## src/rtl/alu_dispatch_if.sv

```systemverilog
// Operation encoding shared with the attached alu, and the instruction/writeback
// handshake bundle between the issue stage and its producer/consumer.
package alu_dispatch_pkg;
  typedef enum logic [2:0] {
    ALU_OP_ADD = 3'd0,
    ALU_OP_SUB = 3'd1,
    ALU_OP_AND = 3'd2,
    ALU_OP_OR  = 3'd3,
    ALU_OP_XOR = 3'd4,
    ALU_OP_NEG = 3'd5,
    ALU_OP_SLL = 3'd6,
    ALU_OP_SRL = 3'd7
  } alu_operation_e;
endpackage

interface alu_dispatch_if #(
    parameter int Width = 4,
    parameter int RegAw = 2
);
    import alu_dispatch_pkg::*;

    logic                 instr_valid_i;
    logic                 instr_ready_o;
    alu_operation_e       instr_op_i;
    logic [RegAw-1:0]     instr_rd_i;
    logic [RegAw-1:0]     instr_rs1_i;
    logic [RegAw-1:0]     instr_rs2_i;
    logic                 instr_use_imm_i;
    logic [Width-1:0]     instr_imm_i;

    logic                 wb_valid_o;
    logic                 wb_ready_i;
    logic [RegAw-1:0]     wb_rd_o;
    logic [Width-1:0]     wb_data_o;

    // master: instruction producer and writeback consumer
    modport master (
        output instr_valid_i, instr_op_i, instr_rd_i, instr_rs1_i, instr_rs2_i,
               instr_use_imm_i, instr_imm_i, wb_ready_i,
        input  instr_ready_o, wb_valid_o, wb_rd_o, wb_data_o
    );

    modport slave (
        input  instr_valid_i, instr_op_i, instr_rd_i, instr_rs1_i, instr_rs2_i,
               instr_use_imm_i, instr_imm_i, wb_ready_i,
        output instr_ready_o, wb_valid_o, wb_rd_o, wb_data_o
    );
endinterface

```

## src/rtl/alu_dispatch.sv

```systemverilog
// Issue stage ahead of alu: instruction FIFO, register file, writeback register.
// ALU_DISPATCH_FORWARD_EN: forward wb_data_o on RAW hazards instead of stalling.
module alu_dispatch
    import alu_dispatch_pkg::*;
#(
    parameter int Width   = 4,
    parameter int NumRegs = 4,
    parameter int Depth   = 4,
    localparam int RegAw  = $clog2(NumRegs)
) (
    input  logic              clk_i,
    input  logic              rst_ni,
    alu_dispatch_if.slave     bus,
    output logic [Width-1:0]  alu_a_o,
    output logic [Width-1:0]  alu_b_o,
    output alu_operation_e    alu_op_o,
    input  logic [Width-1:0]  alu_result_i,
    input  logic [RegAw-1:0]  dbg_addr_i,
    output logic [Width-1:0]  dbg_data_o,
    output logic              busy_o
);
    localparam int PtrW = $clog2(Depth);
    localparam int CntW = PtrW + 1;

    typedef struct packed {
        alu_operation_e   op;
        logic [RegAw-1:0] rd;
        logic [RegAw-1:0] rs1;
        logic [RegAw-1:0] rs2;
        logic             use_imm;
        logic [Width-1:0] imm;
    } instr_t;

    instr_t [Depth-1:0]            fifo_q;
    logic [PtrW-1:0]               wr_ptr_q, wr_ptr_d;
    logic [PtrW-1:0]               rd_ptr_q, rd_ptr_d;
    logic [CntW-1:0]               cnt_q, cnt_d;
    logic                          rdy_q;
    logic [NumRegs-1:0][Width-1:0] regs_q;
    logic                          wb_valid_q, wb_valid_d;
    logic [RegAw-1:0]              wb_rd_q, wb_rd_d;
    logic [Width-1:0]              wb_data_q, wb_data_d;

    instr_t           head, in_instr;
    logic             empty, full, push, issue, wb_fire;
    logic             haz_a, haz_b, stall_haz;
    logic [Width-1:0] opa, opb_reg;

    assign head    = fifo_q[rd_ptr_q];
    assign empty   = (cnt_q == '0);
    assign full    = (cnt_q == CntW'(Depth));
    assign push    = bus.instr_valid_i && bus.instr_ready_o;
    assign wb_fire = wb_valid_q && bus.wb_ready_i;

    assign in_instr = '{op:      bus.instr_op_i,
                        rd:      bus.instr_rd_i,
                        rs1:     bus.instr_rs1_i,
                        rs2:     bus.instr_rs2_i,
                        use_imm: bus.instr_use_imm_i,
                        imm:     bus.instr_imm_i};

    // rdy_q keeps ready low through reset and rises on the first edge after release
    assign bus.instr_ready_o = rdy_q && !full;

    assign haz_a = wb_valid_q && (wb_rd_q == head.rs1);
    assign haz_b = wb_valid_q && !head.use_imm && (wb_rd_q == head.rs2);

`ifdef ALU_DISPATCH_FORWARD_EN
    // wb_data_q is the value about to land in regs_q, so it is safe to use even as it commits
    assign opa       = haz_a ? wb_data_q : regs_q[head.rs1];
    assign opb_reg   = haz_b ? wb_data_q : regs_q[head.rs2];
    assign stall_haz = 1'b0;
`else
    assign opa       = regs_q[head.rs1];
    assign opb_reg   = regs_q[head.rs2];
    assign stall_haz = haz_a || haz_b;
`endif

    assign issue = !empty && (!wb_valid_q || bus.wb_ready_i) && !stall_haz;

    always_comb begin
        alu_a_o  = '0;
        alu_b_o  = '0;
        alu_op_o = ALU_OP_ADD;
        if (issue) begin
            alu_a_o  = opa;
            alu_b_o  = head.use_imm ? head.imm : opb_reg;
            alu_op_o = head.op;
        end
    end

    always_comb begin
        wr_ptr_d = push  ? wr_ptr_q + PtrW'(1) : wr_ptr_q;
        rd_ptr_d = issue ? rd_ptr_q + PtrW'(1) : rd_ptr_q;
        cnt_d    = cnt_q;
        case ({push, issue})
            2'b10:   cnt_d = cnt_q + CntW'(1);
            2'b01:   cnt_d = cnt_q - CntW'(1);
            default: cnt_d = cnt_q;
        endcase
    end

    always_comb begin
        wb_valid_d = wb_valid_q;
        wb_rd_d    = wb_rd_q;
        wb_data_d  = wb_data_q;
        if (issue) begin
            wb_valid_d = 1'b1;
            wb_rd_d    = head.rd;
            wb_data_d  = alu_result_i;
        end else if (wb_fire) begin
            wb_valid_d = 1'b0;
        end
    end

    always_ff @(posedge clk_i or negedge rst_ni) begin
        if (!rst_ni) begin
            wr_ptr_q <= '0;
            rd_ptr_q <= '0;
            cnt_q    <= '0;
            rdy_q    <= 1'b0;
        end else begin
            wr_ptr_q <= wr_ptr_d;
            rd_ptr_q <= rd_ptr_d;
            cnt_q    <= cnt_d;
            rdy_q    <= 1'b1;
        end
    end

    // Payload needs no reset: an empty count makes stale entries unreachable
    always_ff @(posedge clk_i) begin
        if (push) fifo_q[wr_ptr_q] <= in_instr;
    end

    always_ff @(posedge clk_i or negedge rst_ni) begin
        if (!rst_ni) begin
            wb_valid_q <= 1'b0;
            wb_rd_q    <= '0;
            wb_data_q  <= '0;
        end else begin
            wb_valid_q <= wb_valid_d;
            wb_rd_q    <= wb_rd_d;
            wb_data_q  <= wb_data_d;
        end
    end

    always_ff @(posedge clk_i or negedge rst_ni) begin
        if (!rst_ni) begin
            regs_q <= '0;
        end else if (wb_fire) begin
            regs_q[wb_rd_q] <= wb_data_q;
        end
    end

    assign bus.wb_valid_o = wb_valid_q;
    assign bus.wb_rd_o    = wb_rd_q;
    assign bus.wb_data_o  = wb_data_q;
    assign dbg_data_o     = regs_q[dbg_addr_i];
    assign busy_o         = !empty || wb_valid_q;
endmodule
```

## src/flat_wrapper.sv

```systemverilog
// flat-port wrapper written by rule: the top's interface ports become plain ports
module alu_dispatch_flat import alu_dispatch_pkg::*;
#(
    parameter int Width   = 4,
    parameter int NumRegs = 4,
    parameter int Depth   = 4,
    localparam int RegAw  = $clog2(NumRegs)
)
  (clk_i, rst_ni, alu_a_o, alu_b_o, alu_op_o, alu_result_i, dbg_addr_i, dbg_data_o, busy_o, bus_instr_valid_i, bus_instr_op_i, bus_instr_rd_i, bus_instr_rs1_i, bus_instr_rs2_i, bus_instr_use_imm_i, bus_instr_imm_i, bus_wb_ready_i, bus_instr_ready_o, bus_wb_valid_o, bus_wb_rd_o, bus_wb_data_o);
  alu_dispatch_if #(.Width(Width)) bus_i ();
  input  logic clk_i;
  input  logic rst_ni;
  output logic [Width-1:0] alu_a_o;
  output logic [Width-1:0] alu_b_o;
  output alu_operation_e alu_op_o;
  input  logic [Width-1:0] alu_result_i;
  input  logic [RegAw-1:0] dbg_addr_i;
  output logic [Width-1:0] dbg_data_o;
  output logic busy_o;
  input wire logic [$bits(bus_i.instr_valid_i)-1:0] bus_instr_valid_i;
  input wire logic [$bits(bus_i.instr_op_i)-1:0] bus_instr_op_i;
  input wire logic [$bits(bus_i.instr_rd_i)-1:0] bus_instr_rd_i;
  input wire logic [$bits(bus_i.instr_rs1_i)-1:0] bus_instr_rs1_i;
  input wire logic [$bits(bus_i.instr_rs2_i)-1:0] bus_instr_rs2_i;
  input wire logic [$bits(bus_i.instr_use_imm_i)-1:0] bus_instr_use_imm_i;
  input wire logic [$bits(bus_i.instr_imm_i)-1:0] bus_instr_imm_i;
  input wire logic [$bits(bus_i.wb_ready_i)-1:0] bus_wb_ready_i;
  output wire logic [$bits(bus_i.instr_ready_o)-1:0] bus_instr_ready_o;
  output wire logic [$bits(bus_i.wb_valid_o)-1:0] bus_wb_valid_o;
  output wire logic [$bits(bus_i.wb_rd_o)-1:0] bus_wb_rd_o;
  output wire logic [$bits(bus_i.wb_data_o)-1:0] bus_wb_data_o;
  assign bus_i.instr_valid_i = bus_instr_valid_i;
  assign bus_i.instr_op_i = bus_instr_op_i;
  assign bus_i.instr_rd_i = bus_instr_rd_i;
  assign bus_i.instr_rs1_i = bus_instr_rs1_i;
  assign bus_i.instr_rs2_i = bus_instr_rs2_i;
  assign bus_i.instr_use_imm_i = bus_instr_use_imm_i;
  assign bus_i.instr_imm_i = bus_instr_imm_i;
  assign bus_i.wb_ready_i = bus_wb_ready_i;
  assign bus_instr_ready_o = bus_i.instr_ready_o;
  assign bus_wb_valid_o = bus_i.wb_valid_o;
  assign bus_wb_rd_o = bus_i.wb_rd_o;
  assign bus_wb_data_o = bus_i.wb_data_o;
  alu_dispatch #(.Width(Width), .NumRegs(NumRegs), .Depth(Depth)) u_core (.clk_i(clk_i), .rst_ni(rst_ni), .bus(bus_i), .alu_a_o(alu_a_o), .alu_b_o(alu_b_o), .alu_op_o(alu_op_o), .alu_result_i(alu_result_i), .dbg_addr_i(dbg_addr_i), .dbg_data_o(dbg_data_o), .busy_o(busy_o));
endmodule
```

## config.mk

```make
export PLATFORM = asap7
export DESIGN_NAME = alu_dispatch_flat
export DESIGN_NICKNAME = d
export VERILOG_FILES = /design/src/rtl/alu_dispatch_if.sv /design/src/rtl/alu_dispatch.sv /design/src/flat_wrapper.sv
export SDC_FILE = /design/constraint.sdc
export NUM_CORES = 1
export LEC_CHECK = 0
export BUFFER_PORTS_ARGS = -buffer_cell BUFx2_ASAP7_75t_R
export CORE_UTILIZATION = 34
export CORNER = BC
export CTS_BUF_LIST = BUFx2_ASAP7_75t_R BUFx4_ASAP7_75t_R BUFx8_ASAP7_75t_R
export CTS_CLUSTER_DIAMETER = 25
export DETAILED_ROUTE_END_ITERATION = 8
export HOLD_SLACK_MARGIN = 15.0
export PLACE_DENSITY = 0.5
export SKIP_CTS_REPAIR_TIMING = 1
export SYNTH_ARGS = -nofsm -noshare
export SYNTH_HDL_FRONTEND = slang
export SYNTH_SLANG_ARGS = --single-unit
```

## constraint.sdc

```tcl
# times in ps, capacitances in fF
create_clock -name clk_i -period 750 [get_ports clk_i]
set_clock_uncertainty 20 [all_clocks]
set_input_delay 112.5 -clock clk_i [delete_from_list [all_inputs] [get_ports clk_i]]
set_output_delay 112.5 -clock clk_i [all_outputs]
set_load 1 [all_outputs]
```

== Word level (Yosys, flattened, before mapping) ==
Cells that the tools add are included.
Storage, ports and cells
  bits in registers: 87
  latch bits: 0
  RAM bits: 0
  ROM bits: 0
  bits of input ports: 24
  output and inout bits: 24
  word-level logic and storage cells: 94
  memories: 0
Operators by class
  $add $sub $neg: 4
  $mul: 0
  divide/modulo/power cells: 0
  magnitude comparators: 8
  eq/ne operators: 5
  shift-type cells: 0
  multiplexer cells: 21
  bitwise gates (word level): 0
  reduce and logical (&&, ||, !) cells: 21
Operators with widths (number)
  $bwmux 56: 1
  $bmux 14 s2: 1
  $demux 14 s2: 1
  $mux 14: 2
  $mux 4: 7
  $bmux 4 s2: 3
  $lt 2x3->1 const B: 6
  $bwmux 16: 1
  $logic_and 1x1->1: 10
  $demux 4 s2: 1
  $pmux 3 s2: 1
  $logic_not 1->1: 5
  $add 2x1->2 const B: 2
  $eq 2x2->1: 2
  $ge 2x1->1 const B: 2
  $reduce_bool 2->1: 2
  $add 3x1->3 const B: 1
  $eq 3x3->1 const B: 1
  $logic_not 3->1: 1
  $logic_or 1x1->1: 3
  $mux 3: 1
  $sub 3x1->3 const B: 1
  $eq 2x1->1 const B: 1
  $eq 2x2->1 const B: 1
  $mux 1: 2

== Longest topological paths before layout ==
Gate-level depths: netlist (run 1).
  depth after elaboration: 10
  gate-level depth with buffers: 10
  depth with buffers taken out: 7

== Worst setup path after synthesis (run 1) ==
Ideal clock, no wire load.
  kind: register to output
  start: reg u_core.rd_ptr_q[1]
  end: out alu_b_o[0]
  arrival time: 226.3 ps
  data required time: 617.5 ps
  slack: 391.2 ps
  stages on the path, launching flop included: 9
  cells stage by stage: DFFASRHQNx1 BUFx6f OA211x2 BUFx6f NOR2x2 XNOR2x1 AOI221x1 BUFx6f OA211x2
Between the ends
  word-level cells in the longest chain between the ends: 9
Ends and longest elaborated chain
  start: declaration: RTL line alu_dispatch.sv:36  | logic [PtrW-1:0] rd_ptr_q, rd_ptr_d;
  start signal: assignment: RTL line alu_dispatch.sv:124  | rd_ptr_q <= rd_ptr_d;
  $bmux 14 s2 *: RTL line alu_dispatch.sv:49  | assign head = fifo_q[rd_ptr_q];
  $mux 14 (not written as such) *: RTL line alu_dispatch.sv:49
  branches (longest 6 deep; another with $bmux 4 s2)
  $mux 4 *: RTL line alu_dispatch.sv:85  | if (issue) begin
  end: declaration: RTL line flat_wrapper.sv:14  | output logic [Width-1:0] alu_b_o;
Mark *: on every way between the ends. The select of a mux whose other input is x is not followed.

== Worst setup path after layout (run 1) ==
Same ends and word-level chain as after synthesis.

==> results.txt, run 1 <==
----------------------------------------------------
[Run status]
  Run status ... complete, no violations

[Synth]
  Synth unique cells ... 32
  Top cells by area in the synthesized netlist ... DFFHQNx1 (24%), DFFASRHQNx1 (18%), AO21x1 (10%), NOR2x1 (8.9%), OA211x2 (7.7%)
  Leading area contributor after synthesis ... DFFHQNx1
  Synth Flop Type ... DFFHQNx1
  Share of the yosys chip area belonging to registers ... 41.95%
  Post-synth top area share ... around a quarter
  Mean cell area of the mapped netlist ... 0.1302 sq um
  Asr flop ratio synth ... 35.63%
  Top post-synthesis cells by count ... AO21x1 (79), NOR2x1 (68), DFFHQNx1 (56)
  Synth warnings ... 1
  Mapped cell area ... 66.94 sq um
  Cells after Synth ... 514
  Most frequent cell after synthesis ... AO21x1
  Flop and latch count out of synthesis ... between 80 and 90

[Timing]
  Post-route clock period utilization ... roughly four fifths
  Worst-case headroom to the max-slew limit ... 35.95%
  Number of endpoints failing setup at the final stage ... 0
  Timing-limited maximum frequency ... approximately 1700 MHz
  Slew at the pin with the worst max-slew slack ... 205.0 ps
  Final Max Tran Viols ... 0
  RSZ-0062 raised after global routing ... no
  Worst-case setup margin in the final layout ... 162.1 ps
  Count of final hold-check violations ... 0
  Setup total negative slack ... 0 ps
  Min Clock Period, post-route ... 587.9 ps

[Clocking]
  Bufs on Longest Clock Path ... 2
  Clock insertion delay at the later pin of the skew report ... about 50 ps
  CTS HTree Levels ... 3
  Clock tree from TritonCTS ... done
  Root Driver ... BUFx4
  CTS Sinks ... 87
  Total clock buffers created by CTS ... 9
  Clk pin slew, worst setup/hold paths ... 21 ps

[Critical path]
  Worst setup path class ... register to primary output
  Category of the worst setup path launch point ... register
  Maximum fanout encountered on the critical timing path ... 30
  Data arrival time of the critical path ... 455 ps
  Data required time at the worst endpoint ... 618 ps
  CP Capture Type ... primary output

[Global routing]
  Overflow left after global routing ... 0
  Wire length of the first global-routing pass ... approximately 2.2 mm
  Total global routing track utilization ... around 6.8%
  Pin count of the biggest net entering global routing ... 32
  Via count of the first global-routing pass ... 4127

[Placed design]
  Cells after DPL ... about 660
  Port Buffer Count ... 47
  Final estimated routing congestion in global placement ... 0.5794
  DP Worst Slack ... 213.0 ps
  DP HPWL ... 997.4 um

[Floorplan]
  Number of top-level design ports ... 48
  Starting density of the core ... a little over a third
  Placement Rows ... 51
  Die Area ... 257.0 sq um
  Height of the die ... 16.03 um
  Core region area ... 192.6 sq um
  Die width ... around 16 um

[Cells and area]
  Final cell count without fillers ... 678
  Antenna diode count ... 0
  Filler instances ... 989
  Area added between synthesis and finish ... 9.540%
  Ratio of cells with drive above 1 in the final layout ... 30.03%
  Number of nets in the finished design ... 595

[Drt]
  Remaining antenna violation count after routing ... 0
  Via total after detailed routing ... 4501
  Count of unresolved DRC violations after routing ... 0
  Iter 0 DRT Violations ... 87
  Count of TritonRoute iterations in the first routing pass ... 4
  Average routed wire per standard cell ... 2.060 um
  Total Wirelength ... around 1.4 mm
  Vias/cell ... 6.639

[Run]
  Number of maximum-capacitance constraint violations ... 0

[Power and ir drop]
  Max rail drop VDD ... just under 3 mV
  Reg power frac ... 34.8%
  LEAKAGE ... 39.49 nW
  Design internal power ... roughly 760 uW
  Net switching power of the design ... 470.3 uW
  Comb pwr share ... 56.9%
  Power density over cell area ... 16790 mW/mm^2
  Switching Fraction ... between 30% and 40%
  Share of power burned in the clock network ... 8.3%

[Hold path]
  Type of the worst min-delay path ... register to register

----------------------------------------------------
power by group through the flow:
stage | registers (mW) | logic [mW] | clock network [mW]
after floorplan | 0.410 | 0.636 | 0
after global placement | 0.438 | 0.700 | 0
after detailed placement | 0.437 | 0.704 | 0
after CTS | 0.430 | 0.706 | 0.104
after global routing | 0.436 | 0.738 | 0.109
final | 0.429 | 0.700 | 0.102
per-layer routing:
metal / track usage [%] / wire length, um
M4: 1.739 / 75
M7: 0 / 0
M3: 13.29 / 674
M5: 2.245 / 39
M2: 15.70 / 608
M6: 0 / 0
registers in the layout, summed over array words and instances, names as in the netlist:
| signal | flops |
|---|---|
| u_core.bus.wb_data_o | 4 |
| u_core.bus.wb_rd_o | 2 |
| u_core.bus.wb_valid_o | 1 |
| u_core.cnt_q | 3 |
| u_core.fifo_q | 56 |
| u_core.rd_ptr_q | 2 |
| u_core.rdy_q | 1 |
| u_core.regs_q | 16 |
| u_core.wr_ptr_q | 2 |
placed cells by master, fill, tap and decap left out:
cell type and instances:
TIEHIx1 32, AND4x1 1, BUFx3 1, AOI21x1 1, BUFx2 47, XNOR2x2 5
AO211x2 1, OA21x2 30, OR3x1 25, AO221x1 2, AND3x1 5, INVx2 1
OR4x1 2, OAI21x1 6, AND2x4 5, BUFx4 9, OR2x2 8, AND2x2 8
NOR2x1 68, OA211x2 44, NOR2x2 1, AOI221x1 1, INVx6 1, AO21x1 79
AO22x1 1, NAND2x1 37, AO21x2 5, INVx4 2, XNOR2x1 5, AND5x1 1
INVx1 50, DFFHQNx1 56, DFFASRHQNx1 31, INVx3 3, INVx5 2
layout make-up:
type	count	area, sq um	area share (%)
Multi-Input combinational cell	341	33.48	45.66
Sequential cell	87	28.08	38.30
Timing Repair Buffer	48	3.514	4.792
Tap cell	102	2.974	4.056
Inverter	52	2.362	3.221
Tie cell	32	1.400	1.909
Clock buffer	9	0.9185	1.253
Clock inverter	7	0.5978	0.8153
stage by stage:
stage / total power, mW / instance area, sq um / util (%) / hold slack (ps)
after floorplan: 1.046 / 68.29 / - / 24.88
after global placement: 1.138 / 71.81 / 37.29 / 26.74
after detailed placement: 1.141 / 71.81 / 37.29 / 26.09
after CTS: 1.240 / 73.32 / 38.07 / 26.70
after global routing: 1.284 / 73.32 / 38.07 / 27.90
final: 1.231 / 73.32 / 38.07 / 26.34
cell families (layout without fill, tap and decap cells):
kind of cell / count (synthesis) / count (layout) / synth area share, %
simple gates: 161 / 161 / 21.67
flops: 87 / 87 / 41.95
compound gates: 170 / 170 / 25.83
buf+inv: 85 / 116 / 7.972
xor+xnor: 10 / 10 / 2.505
other cells: 1 / 32 / 0.06535
worst paths after layout:
path	startpoint	endpoint	slack (ps)	cells past startpoint
setup / recovery	u_core.rd_ptr_q[1]$_DFFE_PN0P_	alu_b_o[0]	162	7
hold / removal	u_core.fifo_q[53]$_DFFE_PP_	u_core.fifo_q[53]$_DFFE_PP_	26	2
setup reg to reg	u_core.rd_ptr_q[1]$_DFFE_PN0P_	u_core.cnt_q[1]$_DFFE_PN0P_	340	7
hold reg to reg	u_core.fifo_q[53]$_DFFE_PP_	u_core.fifo_q[53]$_DFFE_PP_	26	2
max in group asynchronous	rst_ni	u_core.regs_q[7]$_DFFE_PN0P_	626	1
min in group asynchronous	rst_ni	u_core.wr_ptr_q[0]$_DFFE_PN0P_	56	1
worst max-delay path, stage by stage, from the launching register on:
cell	delay, ps
DFFASRHQNx1	114
INVx3	31
AO21x1	26
OAI21x1	19
XNOR2x1	22
AOI221x1	96
OA211x2	74
BUFx2	16
Note: power is estimated with default switching activity, not from simulation.
==> run 2: changes to the inputs <==
==> constraint.sdc (replaced) <==
# times in ps, capacitances in fF
create_clock -name clk_i -period 561 [get_ports clk_i]
set_clock_uncertainty 20 [all_clocks]
set_input_delay 84.15 -clock clk_i [delete_from_list [all_inputs] [get_ports clk_i]]
set_output_delay 84.15 -clock clk_i [all_outputs]
set_load 1 [all_outputs]
==> run 2 against run 1 <==
Compared with the run above: wire length decreased by 1.5%; critical endpoint is now alu_b_o[1]; final cell count increased by 0.29%; first-iteration DRC count increased by 4.6%; utilization increased by 0.12 points; worst hold slack got worse by 0.38 ps; clock-buffer cell count increased by 2; final area increased by 0.32%.
==> results.txt, run 2 (synthesis results as in run 1) <==
----------------------------------------------------
[Global routing]
  Overflow left after global routing ... 0 (unchanged)
  Via count of the first global-routing pass ... 4097 (was 4127)
  Total global routing track utilization ... 6.637% (was 6.765%)
  Pin count of the biggest net entering global routing ... 32 (unchanged)
  Wire length of the first global-routing pass ... 2.137 mm (was 2.198 mm)

[Cells and area]
  Max FFs per register ... 56 (unchanged)
  Number of nets in the finished design ... 597 (was 595)
  Multi-input gate area ... 33.48 sq um (unchanged)
  Most common cell after layout, fill and taps aside ... AO21x1 (unchanged)
  Filler instances ... 1011 (was 989)
  Final core utilization ... 38.19% (was 38.07%)
  Top library cells by usage in the layout, fill and taps aside ... AO21x1 (79), NOR2x1 (68), DFFHQNx1 (56), INVx1 (50), BUFx2 (48) (was AO21x1 (79), NOR2x1 (68), DFFHQNx1 (56), INVx1 (50), BUFx2 (47))
  Antenna diode count ... 0 (unchanged)
  Register ranked first by flip-flop count ... u_core.fifo_q (unchanged)
  Register Area ... 28.08 sq um (unchanged)
  Fin area ... 73.56 sq um (was 73.32 sq um)
  Area added between synthesis and finish ... 9.889% (was 9.540%)
  Ratio of cells with drive above 1 in the final layout ... 30.28% (was 30.03%)

[Drt]
  Vias/cell ... 6.565 (was 6.639)
  Count of unresolved DRC violations after routing ... 0 (unchanged)
  Iter 0 DRT Violations ... 91 (was 87)
  Total Wirelength ... 1.376 mm (was 1.397 mm)
  Routed length on M2 ... 591 um (was 608 um)
  Remaining antenna violation count after routing ... 0 (unchanged)
  Total length of routed M4 wires ... 80 um (was 75 um)
  Via total after detailed routing ... 4464 (was 4501)
  Count of TritonRoute iterations in the first routing pass ... 4 (unchanged)
  M3 wire length ... 670 um (was 674 um)
  Average routed wire per standard cell ... 2.024 um (was 2.060 um)

[Critical path]
  R2r setup slk ... 164 ps (was 340 ps)
  Start of the worst register-to-register path ... u_core.rd_ptr_q[0]$_DFFE_PN0P_ (was u_core.rd_ptr_q[1]$_DFFE_PN0P_)
  Data required time at the worst endpoint ... 457 ps (was 618 ps)
  Origin of the worst setup path ... u_core.rd_ptr_q[0]$_DFFE_PN0P_ (was u_core.rd_ptr_q[1]$_DFFE_PN0P_)
  Maximum fanout encountered on the critical timing path ... 18 (was 30)
  R2R cell count ... 8 (was 7)
  Category of the worst setup path launch point ... register (unchanged)
  Data arrival time of the critical path ... 414 ps (was 455 ps)
  R2R Path End ... u_core.cnt_q[2]$_DFFE_PN0P_ (was u_core.cnt_q[1]$_DFFE_PN0P_)
  Worst setup path class ... register to primary output (unchanged)
  CP Capture Type ... primary output (unchanged)

[Placed design]
  DP HPWL ... 984.2 um (was 997.4 um)
  DP Worst Slack ... 95.38 ps (was 213.0 ps)
  Final estimated routing congestion in global placement ... 0.5666 (was 0.5794)
  Post-placement cell area ... 71.98 sq um (was 71.81 sq um)
  Port Buffer Count ... 47 (unchanged)

[Floorplan]
  Number of top-level design ports ... 48 (unchanged)
  Starting density of the core ... 34.76% (unchanged)
  Die width ... 16.03 um (unchanged)
  Placement Rows ... 51 (unchanged)
  Height of the die ... 16.03 um (unchanged)
  Die Area ... 257.0 sq um (unchanged)
  Core region area ... 192.6 sq um (unchanged)

[Timing]
  Setup total negative slack ... 0 ps (unchanged)
  Worst-case setup margin in the final layout ... 42.86 ps (was 162.1 ps)
  Worst-case headroom to the max-slew limit ... 39.27% (was 35.95%)
  Slew at the pin with the worst max-slew slack ... 194.3 ps (was 205.0 ps)
  Post-route clock period utilization ... 92.36%
  Count of final hold-check violations ... 0 (unchanged)
  Number of endpoints failing setup at the final stage ... 0 (unchanged)
  Final Max Tran Viols ... 0 (unchanged)
  RSZ-0062 raised after global routing ... no (unchanged)
  Min Clock Period, post-route ... a little over 500 ps
  Timing-limited maximum frequency ... 1930 MHz
  Fin Hold WS ... 25.96 ps (was 26.34 ps)

[Hold path]
  Type of the worst min-delay path ... primary input to async pin (was register to register)

[Clocking]
  Root Driver ... BUFx4 (unchanged)
  Bufs on Longest Clock Path ... 2 (unchanged)
  Clk pin slew, worst setup/hold paths ... 21 ps (about the same)
  Clock tree from TritonCTS ... done (unchanged)
  CTS HTree Levels ... 3 (unchanged)
  CTS Sinks ... 87 (unchanged)
  Clock insertion delay at the later pin of the skew report ... 50 ps (about the same)
  Total clock buffers created by CTS ... 9 (unchanged)

[Run status]
  Run status ... complete, no violations (unchanged)

[Run]
  Number of maximum-capacitance constraint violations ... 0 (unchanged)

[Power and ir drop]
  Max rail drop VDD ... 4.741 mV (was 2.916 mV)
  Power density over cell area ... 22340 mW/mm^2 (was 16790 mW/mm^2)
  LEAKAGE ... 39.67 nW (was 39.49 nW)

----------------------------------------------------
==> run 2: cell count changes in the layout (fill, tap and decap cells not counted) <==
cell | previous run | this run
BUFx3 | 1 | 3
INVx4 | 2 | 1
BUFx8 | 0 | 1
BUFx2 | 47 | 48
INVx5 | 2 | 1
==> run 2: worst max-delay path by stage <==
stage                             to
final                     alu_b_o[1]
after floorplan           alu_b_o[0]
after global placement    alu_b_o[3]
after detailed placement  alu_b_o[1]
after CTS                 alu_b_o[1]
after global routing      alu_b_o[2]
==> run 2: worst max-delay path: stages (launching register included) <==
cell and delay (ps):
DFFASRHQNx1 93, INVx5 24, OA211x2 49, NOR2x2 20
XNOR2x1 20, AOI221x1 72, OA211x2 65, BUFx2 16
==> run 2: cell type report <==
| cell class | instances | area share (%) |
|---|---|---|
| tap | 102 | 4.044 |
| multi-input combinational | 341 | 45.51 |
| clock buffer | 11 | 1.586 |
| tie | 32 | 1.903 |
| sequential | 87 | 38.18 |
| inverter | 52 | 3.211 |
| timing repair buffer | 50 | 5.015 |
| clock inverter | 5 | 0.5550 |
==> run 2: per-stage QoR <==
step           instances  total power, mW
2_1_floorplan        545            1.398
3_3_place_gp         664            1.516
3_5_place_dp         664            1.520
4_1_cts              680            1.656
5_1_grt              680            1.712
6_report             680            1.643
==> run 2: layer usage <==
metal / up-vias / track usage (%) / part of all wire [%]
M2: 2458 / 15.22 / 43
M5: 0 / 2.088 / 2.5
M3: 173 / 13.12 / 49
M6: 0 / 0 / 0
M1: 1798 / - / -
M4: 35 / 1.920 / 5.8
M7: - / 0 / 0
==> run 2: power by group <==
part,leakage [nW],total [mW],switching [mW],internal (mW)
clock network,1.17,0.139,0.0851,0.0539
registers,12.4,0.567,0.120,0.447
logic,26.1,0.937,0.418,0.519
total,39.7,1.64,0.623,1.02
==> run 3: changes to the inputs <==
--- a/config.mk
+++ b/config.mk
@@ -11,6 +11,7 @@
 export CTS_BUF_LIST = BUFx2_ASAP7_75t_R BUFx4_ASAP7_75t_R BUFx8_ASAP7_75t_R
 export CTS_CLUSTER_DIAMETER = 25
 export DETAILED_ROUTE_END_ITERATION = 8
+export GPL_TIMING_DRIVEN = 0
 export HOLD_SLACK_MARGIN = 15.0
 export PLACE_DENSITY = 0.5
 export SKIP_CTS_REPAIR_TIMING = 1
==> constraint.sdc (replaced) <==
# times in ps, capacitances in fF
create_clock -name clk_i -period 530 [get_ports clk_i]
set_clock_uncertainty 20 [all_clocks]
set_input_delay 79.5 -clock clk_i [delete_from_list [all_inputs] [get_ports clk_i]]
set_output_delay 79.5 -clock clk_i [all_outputs]
set_load 1 [all_outputs]
==> run 3 against run 2 <==
Compared with the run above: wire length increased by 10%; clock-buffer cell count unchanged; critical path type unchanged; power increased by 8.6%; via count increased by 6.1%; final area increased by 3.3%; non-clock buffer count increased by 29; first-iteration DRC count unchanged; global-route usage increased by 0.50 points.
==> results.txt, run 3 (synthesis results as in run 1) <==
----------------------------------------------------
[Cells and area]
  Antenna diode count ... 0 (unchanged)
  Top library cells by usage in the layout, fill and taps aside ... AO21x1 (79), NOR2x1 (68), BUFx2 (66), DFFHQNx1 (56), INVx1 (50) (was AO21x1 (79), NOR2x1 (68), DFFHQNx1 (56), INVx1 (50), BUFx2 (48))
  Number of nets in the finished design ... 626 (was 597)
  Fin area ... 76.01 sq um (was 73.56 sq um)
  Final core utilization ... 39.47% (was 38.19%)
  Register Area ... 28.08 sq um (unchanged)
  Ratio of cells with drive above 1 in the final layout ... 33.61% (was 30.28%)
  Most common cell after layout, fill and taps aside ... AO21x1 (unchanged)
  Max FFs per register ... 56 (unchanged)
  Filler instances ... 975 (was 1011)
  Area added between synthesis and finish ... 13.55% (was 9.889%)
  Register ranked first by flip-flop count ... u_core.fifo_q (unchanged)
  Multi-input gate area ... 33.48 sq um (unchanged)

[Placed design]
  Final estimated routing congestion in global placement ... 0.5576 (was 0.5666)
  Port Buffer Count ... 46 (was 47)
  DP HPWL ... 1.114 mm (was 984.2 um)
  Post-placement cell area ... 74.62 sq um (was 71.98 sq um)

[Drt]
  Total Wirelength ... 1.518 mm (was 1.376 mm)
  Count of unresolved DRC violations after routing ... 0 (unchanged)
  Routed length on M2 ... 619 um (was 591 um)
  Total length of routed M4 wires ... 98 um (was 80 um)
  Iter 0 DRT Violations ... 91 (unchanged)
  Uppermost routed layer ... M5 (unchanged)
  Remaining antenna violation count after routing ... 0 (unchanged)
  Via total after detailed routing ... 4736 (was 4464)
  Average routed wire per standard cell ... 2.141 um (was 2.024 um)
  Count of TritonRoute iterations in the first routing pass ... 3 (was 4)
  Vias/cell ... 6.680 (was 6.565)
  M3 wire length ... 760 um (was 670 um)

[Critical path]
  Worst stage delay on the critical path ... 61 ps (was 93 ps)
  Maximum fanout encountered on the critical timing path ... 10 (was 18)
  Category of the worst setup path launch point ... register (unchanged)
  Data required time at the worst endpoint ... 431 ps (was 457 ps)
  Data arrival time of the critical path ... 318 ps (was 414 ps)
  Critical path cell sequence ... BUFx6f, INVx3, AO21x2, XNOR2x1, AO22x1, AOI221x1, BUFx6f, OA211x2, BUFx2 (was INVx5, OA211x2, NOR2x2, XNOR2x1, AOI221x1, OA211x2, BUFx2)
  Start of the worst register-to-register path ... u_core.rd_ptr_q[1]$_DFFE_PN0P_ (was u_core.rd_ptr_q[0]$_DFFE_PN0P_)
  R2R Path End ... u_core.rd_ptr_q[1]$_DFFE_PN0P_ (was u_core.cnt_q[2]$_DFFE_PN0P_)
  R2r setup slk ... 244 ps (was 164 ps)
  Worst setup path class ... register to primary output (unchanged)
  R2R cell count ... 9 (was 8)
  Most Frequent Cell on Critical Path ... BUFx6f (was OA211x2)
  CP Capture Type ... primary output (unchanged)
  Master of the slowest instance on the critical path ... DFFASRHQNx1 (unchanged)

[Run status]
  Run status ... complete, no violations (unchanged)

[Floorplan]
  Die Area ... 257.0 sq um (unchanged)
  Starting density of the core ... 34.76% (unchanged)
  Number of top-level design ports ... 48 (unchanged)
  Die width ... 16.03 um (unchanged)
  Placement Rows ... 51 (unchanged)
  Height of the die ... 16.03 um (unchanged)
  Core region area ... 192.6 sq um (unchanged)

[Timing]
  RSZ-0062 raised after global routing ... no (unchanged)
  Worst-case headroom to the max-slew limit ... 67.44% (was 39.27%)
  Count of final hold-check violations ... 0 (unchanged)
  Setup total negative slack ... 0 ps (unchanged)
  Fin Hold WS ... 23.90 ps (was 25.96 ps)
  Final Max Tran Viols ... 0 (unchanged)
  Slew at the pin with the worst max-slew slack ... 104.2 ps (was 194.3 ps)
  Min Clock Period, post-route ... 417.5 ps
  Post-route clock period utilization ... between 70% and 80%
  Timing-limited maximum frequency ... 2395 MHz
  Number of endpoints failing setup at the final stage ... 0 (unchanged)

[Global routing]
  Total global routing track utilization ... 7.136% (was 6.637%)
  Overflow left after global routing ... 0 (unchanged)
  Pin count of the biggest net entering global routing ... 32 (unchanged)
  Via count of the first global-routing pass ... 4291 (was 4097)
  Wire length of the first global-routing pass ... 2.261 mm (was 2.137 mm)

[Clocking]
  CTS HTree Levels ... 3 (unchanged)
  Clock tree from TritonCTS ... done (unchanged)
  Clock insertion delay at the later pin of the skew report ... 49 ps (was 50 ps)
  Total clock buffers created by CTS ... 9 (unchanged)
  Clk pin slew, worst setup/hold paths ... 19 ps (was 21 ps)
  CTS Sinks ... 87 (unchanged)
  Bufs on Longest Clock Path ... 2 (unchanged)
  Root Driver ... BUFx4 (unchanged)

[Power and ir drop]
  Max rail drop VDD ... 4.094 mV (was 4.741 mV)
  Power density over cell area ... 23490 mW/mm^2 (was 22340 mW/mm^2)
  LEAKAGE ... 41.69 nW (was 39.67 nW)

[Run]
  Number of maximum-capacitance constraint violations ... 0 (unchanged)

[Hold path]
  Type of the worst min-delay path ... primary input to async pin (unchanged)

----------------------------------------------------
## run 3: cell count changes in the layout (fill, tap and decap cells not counted), sizes merged
cell / before / now
BUF: 61 / 90
## run 3: routing by layer
| layer | track usage [%] | vias to the layer above |
|---|---|---|
| M2 | 15.78 | 2623 |
| M4 | 1.860 | 36 |
| M5 | 1.993 | 0 |
| M7 | 0 | - |
| M6 | 0 | 0 |
| M3 | 14.92 | 222 |
| M1 | - | 1855 |
## run 3: worst max-delay path: cells and delay by family, from the launching register on
kind / cells / cell delay [ps]
xor gates and xnor gates: 1 / 16
DFF: 1 / 61
buffers and inverters: 4 / 80
AOI/OAI and AO/OA: 4 / 102
## run 3: power breakdown
part           internal (mW)  switching, mW  total [mW]
combinational          0.586          0.485        1.07
clock                 0.0490         0.0861       0.135
sequential             0.474          0.105       0.579
## run 3: area by class of cell
class                   instances  area share [%]
multi-input cells             341           44.04
flip-flops and latches         87           36.95
repair buffers                 46           4.412
plain buffers                  33           3.913
well taps                     102           3.913
inverters                      52           3.108
tie cells                      32           1.842
clock buffers                  11           1.400
clock inverters                 5          0.4220
## run 3: worst max path at each step
stage,startpoint,end,cells past startpoint
2_1_floorplan,u_core.rd_ptr_q[1]$_DFFE_PN0P_,alu_b_o[0],8
3_3_place_gp,u_core.rd_ptr_q[1]$_DFFE_PN0P_,alu_b_o[0],9
3_5_place_dp,u_core.rd_ptr_q[1]$_DFFE_PN0P_,alu_b_o[0],9
4_1_cts,u_core.rd_ptr_q[1]$_DFFE_PN0P_,alu_b_o[0],9
5_1_grt,u_core.rd_ptr_q[1]$_DFFE_PN0P_,alu_b_o[2],9
6_report,u_core.rd_ptr_q[1]$_DFFE_PN0P_,alu_b_o[1],9
## run 3: through the flow
step / setup slack, ps / power [mW] / std cells
after CTS: 115.7 / 1.794 / 709
after global routing: 102.9 / 1.852 / 709
after detailed placement: 170.4 / 1.664 / 693
after floorplan: 204.2 / 1.480 / 545
after global placement: 172.3 / 1.658 / 693
final: 112.6 / 1.785 / 709
